File: src/rtl/icache_next_line_prefetcher.sv
`default_nettype none
// ============================================================================
//  Module   : icache_next_line_prefetcher
//  Brief    : Forwards I-cache line misses to the arbiter and prefetches the
//             next sequential 32-byte line into a one-line buffer.
//  Revision : 1.0  initial release
// ============================================================================
module icache_next_line_prefetcher #(
    parameter bit PF_ENABLE = 1'b1
) (
    input  logic         clk,
    input  logic         rst,
    input  logic         pf_flush,

    input  logic         pf_icache_read,
    input  logic [31:0]  pf_icache_address,
    output logic [255:0] pf_icache_rdata,
    output logic         pf_icache_resp,

    output logic         arb_icache_read,
    output logic [31:0]  arb_icache_address,
    input  logic [255:0] arb_icache_rdata,
    input  logic         arb_icache_resp,

    output logic         arb_pf_read,
    output logic [31:0]  arb_pf_address,
    input  logic [255:0] arb_pf_rdata,
    input  logic         arb_pf_resp,

    output logic [31:0]  pf_hit_count,
    output logic [31:0]  pf_miss_count
);

    localparam logic [1:0]  c_st_idle  = 2'd0;
    localparam logic [1:0]  c_st_hit   = 2'd1;
    localparam logic [1:0]  c_st_fwd   = 2'd2;
    localparam logic [1:0]  c_st_pref  = 2'd3;
    localparam logic [26:0] c_line_max = 27'h7FF_FFFF;

    logic [1:0]   r_state;
    logic [1:0]   w_state_nxt;

    logic         r_buf_valid;
    logic [26:0]  r_buf_tag;
    logic [255:0] r_buf_data;
    logic [26:0]  r_pf_target;
    logic         r_discard;
    logic [31:0]  r_hit_count;
    logic [31:0]  r_miss_count;

    logic [26:0]  w_req_line;
    logic         w_buf_match;
    logic         w_fwd_done;
    logic         w_pf_done;
    logic         w_pf_discard;
    logic         w_pf_keep;
    logic         w_pf_match;
    logic         w_hit_now;
    logic [26:0]  w_succ_base;
    logic         w_pf_allowed;
    logic         w_unused_addr_lsbs;

    assign w_req_line         = pf_icache_address[31:5];
    assign w_unused_addr_lsbs = ^pf_icache_address[4:0];

    assign w_buf_match  = r_buf_valid && (r_buf_tag == w_req_line);
    assign w_fwd_done   = (r_state == c_st_fwd) && arb_icache_resp;
    assign w_pf_done    = (r_state == c_st_pref) && arb_pf_resp;

    // A flush poisons the in-flight prefetch, including one completing right now.
    assign w_pf_discard = r_discard || pf_flush;
    assign w_pf_keep    = w_pf_done && !w_pf_discard;
    assign w_pf_match   = w_pf_keep && pf_icache_read && (w_req_line == r_pf_target);
    assign w_hit_now    = (r_state == c_st_hit) || w_pf_match;

    // Line whose successor becomes the next prefetch target.
    always_comb begin
        w_succ_base = w_req_line;
        if (r_state == c_st_hit) begin
            w_succ_base = r_buf_tag;
        end else if (r_state == c_st_pref) begin
            w_succ_base = r_pf_target;
        end
    end

    assign w_pf_allowed = PF_ENABLE && (w_succ_base != c_line_max);

    // ------------------------------------------------------------------
    // State register
    // ------------------------------------------------------------------
    always_ff @(posedge clk) begin
        if (rst) begin
            r_state <= c_st_idle;
        end else begin
            r_state <= w_state_nxt;
        end
    end

    // ------------------------------------------------------------------
    // Next-state logic
    // ------------------------------------------------------------------
    always_comb begin
        w_state_nxt = r_state;
        case (r_state)
            c_st_idle: begin
                if (pf_icache_read) begin
                    w_state_nxt = (w_buf_match && !pf_flush) ? c_st_hit : c_st_fwd;
                end
            end
            c_st_hit: begin
                w_state_nxt = w_pf_allowed ? c_st_pref : c_st_idle;
            end
            c_st_fwd: begin
                if (arb_icache_resp) begin
                    w_state_nxt = w_pf_allowed ? c_st_pref : c_st_idle;
                end
            end
            c_st_pref: begin
                if (arb_pf_resp) begin
                    w_state_nxt = (w_pf_match && w_pf_allowed) ? c_st_pref : c_st_idle;
                end
            end
            default: w_state_nxt = c_st_idle;
        endcase
    end

    // ------------------------------------------------------------------
    // Output logic
    // ------------------------------------------------------------------
    always_comb begin
        pf_icache_rdata    = '0;
        pf_icache_resp     = 1'b0;
        arb_icache_read    = 1'b0;
        arb_icache_address = '0;
        arb_pf_read        = 1'b0;
        arb_pf_address     = '0;
        case (r_state)
            c_st_hit: begin
                pf_icache_resp  = 1'b1;
                pf_icache_rdata = r_buf_data;
            end
            c_st_fwd: begin
                arb_icache_read    = 1'b1;
                arb_icache_address = {w_req_line, 5'b0};
                pf_icache_rdata    = arb_icache_rdata;
                pf_icache_resp     = arb_icache_resp;
            end
            c_st_pref: begin
                arb_pf_read    = 1'b1;
                arb_pf_address = {r_pf_target, 5'b0};
                if (w_pf_match) begin
                    pf_icache_resp  = 1'b1;
                    pf_icache_rdata = arb_pf_rdata;
                end
            end
            default: begin
                pf_icache_resp = 1'b0;
            end
        endcase
    end

    // ------------------------------------------------------------------
    // Prefetch target and discard tracking
    // ------------------------------------------------------------------
    always_ff @(posedge clk) begin
        if (rst) begin
            r_pf_target <= '0;
            r_discard   <= 1'b0;
        end else begin
            if ((r_state == c_st_hit) || w_fwd_done || w_pf_match) begin
                r_pf_target <= w_succ_base + 27'd1;
            end
            if (w_pf_done) begin
                r_discard <= 1'b0;
            end else if (pf_flush && (r_state == c_st_pref)) begin
                r_discard <= 1'b1;
            end
        end
    end

    // ------------------------------------------------------------------
    // Line buffer
    // ------------------------------------------------------------------
    always_ff @(posedge clk) begin
        if (rst) begin
            r_buf_valid <= 1'b0;
            r_buf_tag   <= '0;
            r_buf_data  <= '0;
        end else begin
            if (pf_flush) begin
                r_buf_valid <= 1'b0;
            end else if (w_pf_keep) begin
                r_buf_valid <= 1'b1;
            end
            if (w_pf_keep) begin
                r_buf_tag  <= r_pf_target;
                r_buf_data <= arb_pf_rdata;
            end
        end
    end

    // ------------------------------------------------------------------
    // Performance counters (wrap modulo 2^32)
    // ------------------------------------------------------------------
    always_ff @(posedge clk) begin
        if (rst) begin
            r_hit_count  <= '0;
            r_miss_count <= '0;
        end else begin
            if (w_hit_now) begin
                r_hit_count <= r_hit_count + 32'd1;
            end
            if (w_fwd_done) begin
                r_miss_count <= r_miss_count + 32'd1;
            end
        end
    end

    assign pf_hit_count  = r_hit_count;
    assign pf_miss_count = r_miss_count;

endmodule
`default_nettype wire
File: config.mk
export PLATFORM = asap7
export DESIGN_NAME = icache_next_line_prefetcher
export DESIGN_NICKNAME = d
export VERILOG_FILES = /design/src/rtl/icache_next_line_prefetcher.sv
export SDC_FILE = /design/constraint.sdc
export NUM_CORES = 1
export LEC_CHECK = 0
export ABC_AREA = 0
export BUFFER_PORTS_ARGS = -buffer_cell BUFx2_ASAP7_75t_R
export CORE_AREA = 1 1 30.7 30.9
export CORNER = BC
export DETAILED_ROUTE_END_ITERATION = 8
export DIE_AREA = 0 0 31.7 31.9
export PLACE_DENSITY = 0.66
export SLEW_MARGIN = 20
export SYNTH_ARGS = -nofsm -noshare
export SYNTH_HDL_FRONTEND = slang
export SYNTH_SLANG_ARGS = --single-unit
File: constraint.sdc
# times in ps, capacitances in fF
create_clock -name clk -period 655 [get_ports clk]
set_input_delay 163.75 -clock clk [delete_from_list [all_inputs] [get_ports clk]]
set_output_delay 163.75 -clock clk [all_outputs]
set_load 1 [all_outputs]
Word-level counts from Yosys, hierarchy flattened --
Index checks and enable logic that the tools add are counted. Widths: inputs -> output; s select.
Operators by class: $add $sub $neg 3, multiply operators 0, div/mod/pow operators 0, magnitude comparators 0, equal/unequal tests 9, shift operators 0, mux-type cells 17, bitwise operators 0, reduce and logical (&&, ||, !) cells 19
Operator list (count):
- $pmux 256 s3 | 1
- $mux 256 | 1
- $add 32x1->32 const B | 2
- $mux 32 | 2
- $eq 27x27->1 | 2
- $mux 27 | 2
- $add 27x1->27 const B | 1
- $ne 27x27->1 const B | 1
- $mux 2 | 6
- $logic_and 1x1->1 | 9
- $pmux 2 s4 | 1
- $ne 2x2->1 const B | 3
- $eq 2x2->1 const B | 2
- $logic_or 1x1->1 | 4
- $reduce_or 2->1 | 2
- $mux 1 | 3
- $pmux 1 s3 | 1
- $reduce_and 3->1 | 1
- $eq 2x1->1 const B | 1
- $logic_not 1->1 | 2
- $logic_not 2->1 | 1
Word-level totals: bits in registers 378, bits in latches 0, RAM bits 0, memory bits (read-only) 0, input port bits 550, output and inout bits 387, logic and storage cells 56, memories kept 0

Depth between registers and ports, before layout --
Gate-level depths: netlist of run 1.
depth after elaboration 9, gate-level depth with buffers 12, depth with buffers taken out 9

Least setup slack after synthesis of run 1 --
OpenSTA, ideal clock, no wires.
kind input -> output, start input port pf_icache_address[27], end output port pf_icache_resp, data arrival time 348.1 ps, data required time 491.2 ps, setup slack 143.2 ps, stages on the path 7, buffers on the path 1, cell sequence XNOR2x2 OR5x1 OR4x1 NOR3x1 NOR3x1 INVx1 BUFx2
On the way: word-level cells in the longest chain between the ends 4
Ends and longest elaborated chain:
- start, declared | RTL line 16 | input logic [31:0] pf_icache_address,
- $eq 27x27->1 | RTL line 73 | assign w_pf_match = w_pf_keep && pf_icache_read && (w_req_line == r_pf_target);
- $logic_and 1x1->1 | RTL line 73
- $mux 1 | RTL line 151 | if (w_pf_match) begin
- $pmux 1 s3 | RTL line 137 | case (r_state)
- end, declared | RTL line 18 | output logic pf_icache_resp,
No other way between the ends.

Worst setup path in the final report of run 1 --
start register r_state[0], end output port pf_icache_rdata[86]
On the way: word-level cells in the longest chain between the ends 7, elaborated cells between the ends (all ways) 9, those cells by class eq/ne: 3; mux: 2; reduce/logical: 4
Ends and longest elaborated chain:
- start, declared | RTL line 40 | logic [1:0] r_state;
- start signal, assigned | RTL line 93 | r_state <= c_st_idle;
- start signal, assigned | RTL line 95 | r_state <= w_state_nxt;
- $eq 2x2->1 | RTL line 68, 137
- $logic_and 1x1->1 | RTL line 68 | assign w_pf_done = (r_state == c_st_pref) && arb_pf_resp;
- $logic_and 1x1->1 | RTL line 72 | assign w_pf_keep = w_pf_done && !w_pf_discard;
- $logic_and 1x1->1 (2 in series) | RTL line 73
- $mux 256 | RTL line 151
- $pmux 256 s3 * | RTL line 137
- end, declared | RTL line 17 | output logic [255:0] pf_icache_rdata,
Every way passes the cells marked *; elsewhere a longest branch is shown, timed or not.

==> flow_metrics.tcl, run 1 <==
set metrics [dict create \
    status "finished, final reports clean" \
    critPathKind "reg2out" \
    place_congestion 0.612 \
    synth_area_leaders "DFFHQNx1 34%, OA211x2 11%, AO22x1 11%" \
    rsz0062_at_grt "no" \
    cp-start-kind "flop" \
    drive_gt1_frac 0.524 \
    switching_power_uw 961 \
    crit_arrival_ps 475 \
    synth_seq_area_share 0.344 \
    tightest_slew_ps 176 \
    seqPwrFrac 0.349 \
    worst_clock_skew_ps 9.63 \
    cts_tree "built" \
    grt_max_degree 131 \
    critPathCaptureType "output pin" \
    root_buffer "BUFx8" \
    start_util 0.364 \
    synth-seq-cells 378 \
    p_int_mw 1.98 \
    setup_viol 0 \
    grt_pass1_wl_mm 15.2 \
    final_util 0.448 \
    crit_family "buffers and inverters" \
    fin_crit_sh 0.976 \
    vias 28532 \
    p_clk_frac 0.251 \
    cts_resized 0 \
    synth_warnings 1 \
    wire_per_inst_um 2.91 \
    fmax_ghz 1.56 \
    tns_ps 0 \
    dp.cells 3649 \
    yosys.area.top_type "DFFHQNx1" \
    grt_pass1_vias 25126 \
    cp_max_fo 81 \
    yosysMostFrequentCell "DFFHQNx1" \
    grt_use_total 0.120 \
    dieWidth_um 31.7 \
    dp_slack_ps 75.9 \
    drc_errors 0 \
    drt-vias-per-instance 7.73 \
    nets 3950 \
    clock_path_buffers 3 \
    drt_iter0_drc 720 \
    worstPathRequired_ps 491 \
    io_buffers 921 \
    drt-total-wl_mm 10.8 \
    crit_path_top_delay_cell "DFFHQNx2" \
    hpwl_mm 8.07 \
    cts-buffers-inserted 22 \
    drt-pass1-iter-count 4 \
    power.density_nw_per_um2 7440 \
    ant_nets 0 \
    htree_levels 1 \
    pin_count 937 \
    hold_buffers 0 \
    finalCriticalPeriod_ps 639 \
    synth-main-ff-cell "DFFHQNx1" \
    dieArea_um2 1010 \
    die_h_um 31.9 \
    async_flop_share 0 \
    path_buf_inv 4 \
    hold_viol 0 \
    switching_share 0.327 \
    slew-limit-headroom 0.451 \
    design_area_um2 395 \
    synthTopCellsByCount "378 x DFFHQNx1, 364 x INVx1, 309 x OA211x2, 269 x OR2x2, 262 x AO22x1" \
    cts_setup_buffers 0 \
    overflow 0 \
    clk_pin_slew_ps 16 \
    clock-sinks 378 \
    coreArea_um2 880 \
    dpl-instance-area_um2 384 \
    setup_ws_ps 15.8 \
    timing.reg2reg.setup_slack_ps 207 \
    crit_path_cell_trace "INVx2, AND2x4, BUFx16f, BUFx6f, AO22x1, AO21x1, BUFx2" \
    clk_latency_ps 74 \
    fp-row-count 110 \
    avgSynthCellArea_um2 0.122 \
    hold_class "reg2reg" \
    synth_top_cell_area_share 0.344 \
    ir_drop_v 0.00273 \
    synthCells 2628 \
    critPathMaxStageDelay_ps 91 \
    syn_area_um2 320 \
    power_frac_comb 0.400 \
    drv_slew 0 \
    yosysUniqueCellTypes 41 \
    fin_cells 3692 \
    static-leakage-power_nw 274 \
    cap_viol_max_count 0 \
    area_growth_pct 23.3 \
    n_antenna_cell 0 \
]
[tightest hold or removal path: cells and delay by family (launching register included)]
family | cells | cell delay (ps)
AO/OA/AOI/OAI | 1 | 6
flip-flops | 1 | 35
AND/OR/NAND/NOR | 1 | 17
[metal layers]
| metal | GRT usage | vias up | wire, um |
|---|---|---|---|
| M7 | 0 | - | 0 |
| M6 | 0 | 0 | 3 |
| M5 | 0.0567 | 8 | 934 |
| M4 | 0.0578 | 630 | 1610 |
| M3 | 0.209 | 2232 | 4400 |
| M2 | 0.272 | 15029 | 3800 |
| M1 | - | 10633 | - |
[path summary, 6_finish.rpt]
path                     from                  end  depth (start not counted)
setup reg to reg   r_state[0]      r_pf_target[23]                          8
setup / recovery   r_state[0]  pf_icache_rdata[86]                          7
hold / removal    r_buf_valid          r_buf_valid                          2
hold reg to reg   r_buf_valid          r_buf_valid                          2
[placed cells by master, fill, tap and decap left out, types with 6 or more instances in the layout]
| master | n |
|---|---|
| AND2x2 | 86 |
| INVx1 | 363 |
| BUFx16f | 23 |
| NOR2x1 | 17 |
| OAI21x1 | 27 |
| XOR2x2 | 19 |
| OR5x1 | 20 |
| AND5x1 | 6 |
| DFFHQNx1 | 377 |
| OR3x1 | 50 |
| AO21x1 | 260 |
| OA21x2 | 20 |
| OA211x2 | 309 |
| OR4x1 | 27 |
| BUFx2 | 923 |
| XNOR2x2 | 54 |
| BUFx6f | 15 |
| BUFx3 | 31 |
| NAND2x1 | 86 |
| AO211x2 | 8 |
| AND3x1 | 67 |
| AOI21x1 | 27 |
| TIELOx1 | 10 |
| OR2x2 | 269 |
| AO22x1 | 262 |
[logic make-up after synthesis]
kind of cell,Yosys count,synth area share
AO/OA/AOI/OAI,929,0.331
AND/OR/NAND/NOR,647,0.182
buffers and inverters,596,0.104
flip-flops,378,0.344
XOR/XNOR,77,0.0388
other,1,0.000137
[registers in the layout, indices dropped and copies added, names as in the netlist]
register	count
pf_hit_count	32
pf_miss_count	32
r_buf_data	256
r_buf_tag	27
r_buf_valid	1
r_discard	1
r_pf_target	27
r_state	2
[cell type report]
class | instances | area [um^2]
well taps | 276 | 8.05
fillers | 4613 | 486
flip-flops and latches | 378 | 110
repair buffers | 970 | 73.0
clock buffers | 34 | 9.13
tie cells | 10 | 0.437
multi-input cells | 1653 | 177
clock inverters | 6 | 0.860
inverters | 365 | 16.0
[power groups by stage]
| stage | Sequential (mW) | Clock [mW] | Combinational (mW) |
|---|---|---|---|
| finish | 1.03 | 0.736 | 1.17 |
| global route | 1.03 | 0.766 | 1.23 |
| CTS | 1.03 | 0.742 | 1.17 |
| detailed placement | 1.06 | 0 | 1.17 |
| global placement | 1.06 | 0 | 1.17 |
| floorplan | 1.04 | 0 | 0.845 |
[per-stage QoR]
stage	hold WS, ps	power, mW
after detailed placement	46.6	2.22
after floorplan	44.4	1.88
after global placement	46.5	2.22
after CTS	47.0	2.94
after global routing	47.5	3.02
final	46.7	2.94
No activity file was read; power rests on OpenSTA's default activity.
==> run 2, diff against run 1 <==
==> constraint.sdc (replaced) <==
# times in ps, capacitances in fF
create_clock -name clk -period 655 [get_ports clk]
set_input_delay 0 -clock clk [delete_from_list [all_inputs] [get_ports clk]]
set_output_delay 0 -clock clk [all_outputs]
set_load 1 [all_outputs]
==> flow_metrics.tcl, run 2 (synthesis results as in run 1) <==
set metrics [dict create \
    status "finished, final reports clean" \
    dp_slack_ps 206 \
    layout_common_cells "2039 x BUFx2, 377 x DFFHQNx1, 363 x INVx1" \
    grt_use_total 0.127 \
    worst_hold_slack_ps 0.368 \
    tns_ps 0 \
    drt_iter0_drc 816 \
    tightest_slew_ps 271 \
    cap_viol_max_count 0 \
    grt_max_degree 126 \
    overflow 0 \
    wire_per_inst_um 2.46 \
    clk_pin_slew_ps 16 \
    critPathCaptureType "output pin" \
    crit_arrival_ps 512 \
    hpwl_mm 7.93 \
    drt-vias-per-instance 7.08 \
    ir_drop_v 0.00299 \
    seqPwrFrac 0.331 \
    io_buffers 921 \
    layout_commonest_cell "BUFx2" \
    fp-row-count 110 \
    coreArea_um2 880 \
    dieArea_um2 1010 \
    cts_tree "built" \
    hold_depth 7 \
    rr_worst_depth 8 \
    clock_path_buffers 3 \
    dieWidth_um 31.7 \
    cp-start-kind "flop" \
    grt_pass1_wl_mm 16.3 \
    fmax_ghz 1.95 \
    drv_slew 0 \
    setup_ws_ps 143 \
    area_growth_pct 47.9 \
    root_buffer "BUFx8" \
    fin_crit_sh 0.781 \
    n_antenna_cell 0 \
    clock-sinks 378 \
    drt-total-wl_mm 11.8 \
    power_frac_comb 0.430 \
    pin_count 937 \
    p_int_mw 2.08 \
    hold_viol 0 \
    drc_errors 0 \
    hold_class "in2reg" \
    worstPathRequired_ps 655 \
    power.density_nw_per_um2 6530 \
    nets 5043 \
    cts-buffers-inserted 22 \
    wl_m3_mm 5.08 \
    place_congestion 0.605 \
    static-leakage-power_nw 341 \
    start_util 0.364 \
    finalCriticalPeriod_ps 512 \
    p_total_mw 3.09 \
    grt_pass1_vias 29203 \
    switching_share 0.326 \
    critPathKind "reg2out" \
    wl_m4_mm 1.90 \
    ant_nets 0 \
    drt-pass1-iter-count 4 \
    largest_reg_flops 256 \
    cts_setup_buffers 0 \
    htree_levels 1 \
    cp_max_fo 103 \
    vias 33901 \
    worst_clock_skew_ps 8.88 \
    p_clk_frac 0.239 \
    wl_m2_mm 3.92 \
    clk_latency_ps 76 \
    die_h_um 31.9 \
    switching_power_mw 1.01 \
    rsz0062_at_grt "no" \
    slew-limit-headroom 0.152 \
    regMostFlops "r_buf_data" \
    setup_viol 0 \
    drive_gt1_frac 0.639 \
]
[run 2: cell count changes in the layout (fill, tap and decap cells not counted), sizes merged]
cell,previous run,this run
BUF,1004,2099
INV,370,368
[run 2: power groups by stage]
stage | clock, mW | combinational (mW) | sequential (mW)
global route | 0.768 | 1.38 | 1.03
finish | 0.739 | 1.33 | 1.02
floorplan | 0 | 0.845 | 1.04
CTS | 0.743 | 1.26 | 1.03
global placement | 0 | 1.16 | 1.05
detailed placement | 0 | 1.16 | 1.05
[run 2: metal layers]
metal / up-vias / part of all wire / track usage
M6: 0 / 0.00034 / 0
M4: 645 / 0.16 / 0.0550
M3: 2910 / 0.43 / 0.231
M7: - / 0 / 0
M1: 12823 / - / -
M2: 17515 / 0.33 / 0.288
M5: 8 / 0.074 / 0.0541
[run 2: repair_timing]
action	4_1_cts	5_1_grt
hold buffers	735	379
gates resized for setup	0	0
endpoints found under the hold margin	300	116
[run 2: worst paths after layout]
| check | startpoint | to | slack (ps) |
|---|---|---|---|
| setup / recovery | r_state[1] | pf_icache_rdata[149] | 143 |
| hold / removal | pf_icache_address[14] | r_pf_target[9] | 0.4 |
| setup reg to reg | r_state[1] | r_buf_data[127] | 179 |
| hold reg to reg | pf_miss_count[9] | pf_miss_count[9] | 48 |
[run 2: stage by stage]
stage,util,instances,instance area (um^2)
after floorplan,-,2637,320
after global placement,0.433,3629,382
after detailed placement,0.433,3629,382
after CTS,0.506,4404,445
after global routing,0.538,4785,473
final,0.538,4785,473
[run 2: cell type report]
class                      count  area (um^2)
inverter                     365         16.0
clock inverter                 4        0.685
sequential                   378          110
clock buffer                  36         9.27
multi-input combinational   1653          177
tie                           10        0.437
timing repair buffer        2063          152
tap                          276         8.05
fill                        4384          407
[run 2: worst max-delay path, cell delays in order (launching register included)]
cell and delay, ps:
DFFHQNx1 90, OR4x2 70, OR4x1 42, NOR3x2 12, BUFx3 39, BUFx6f 41
AO21x1 29, BUFx2 15
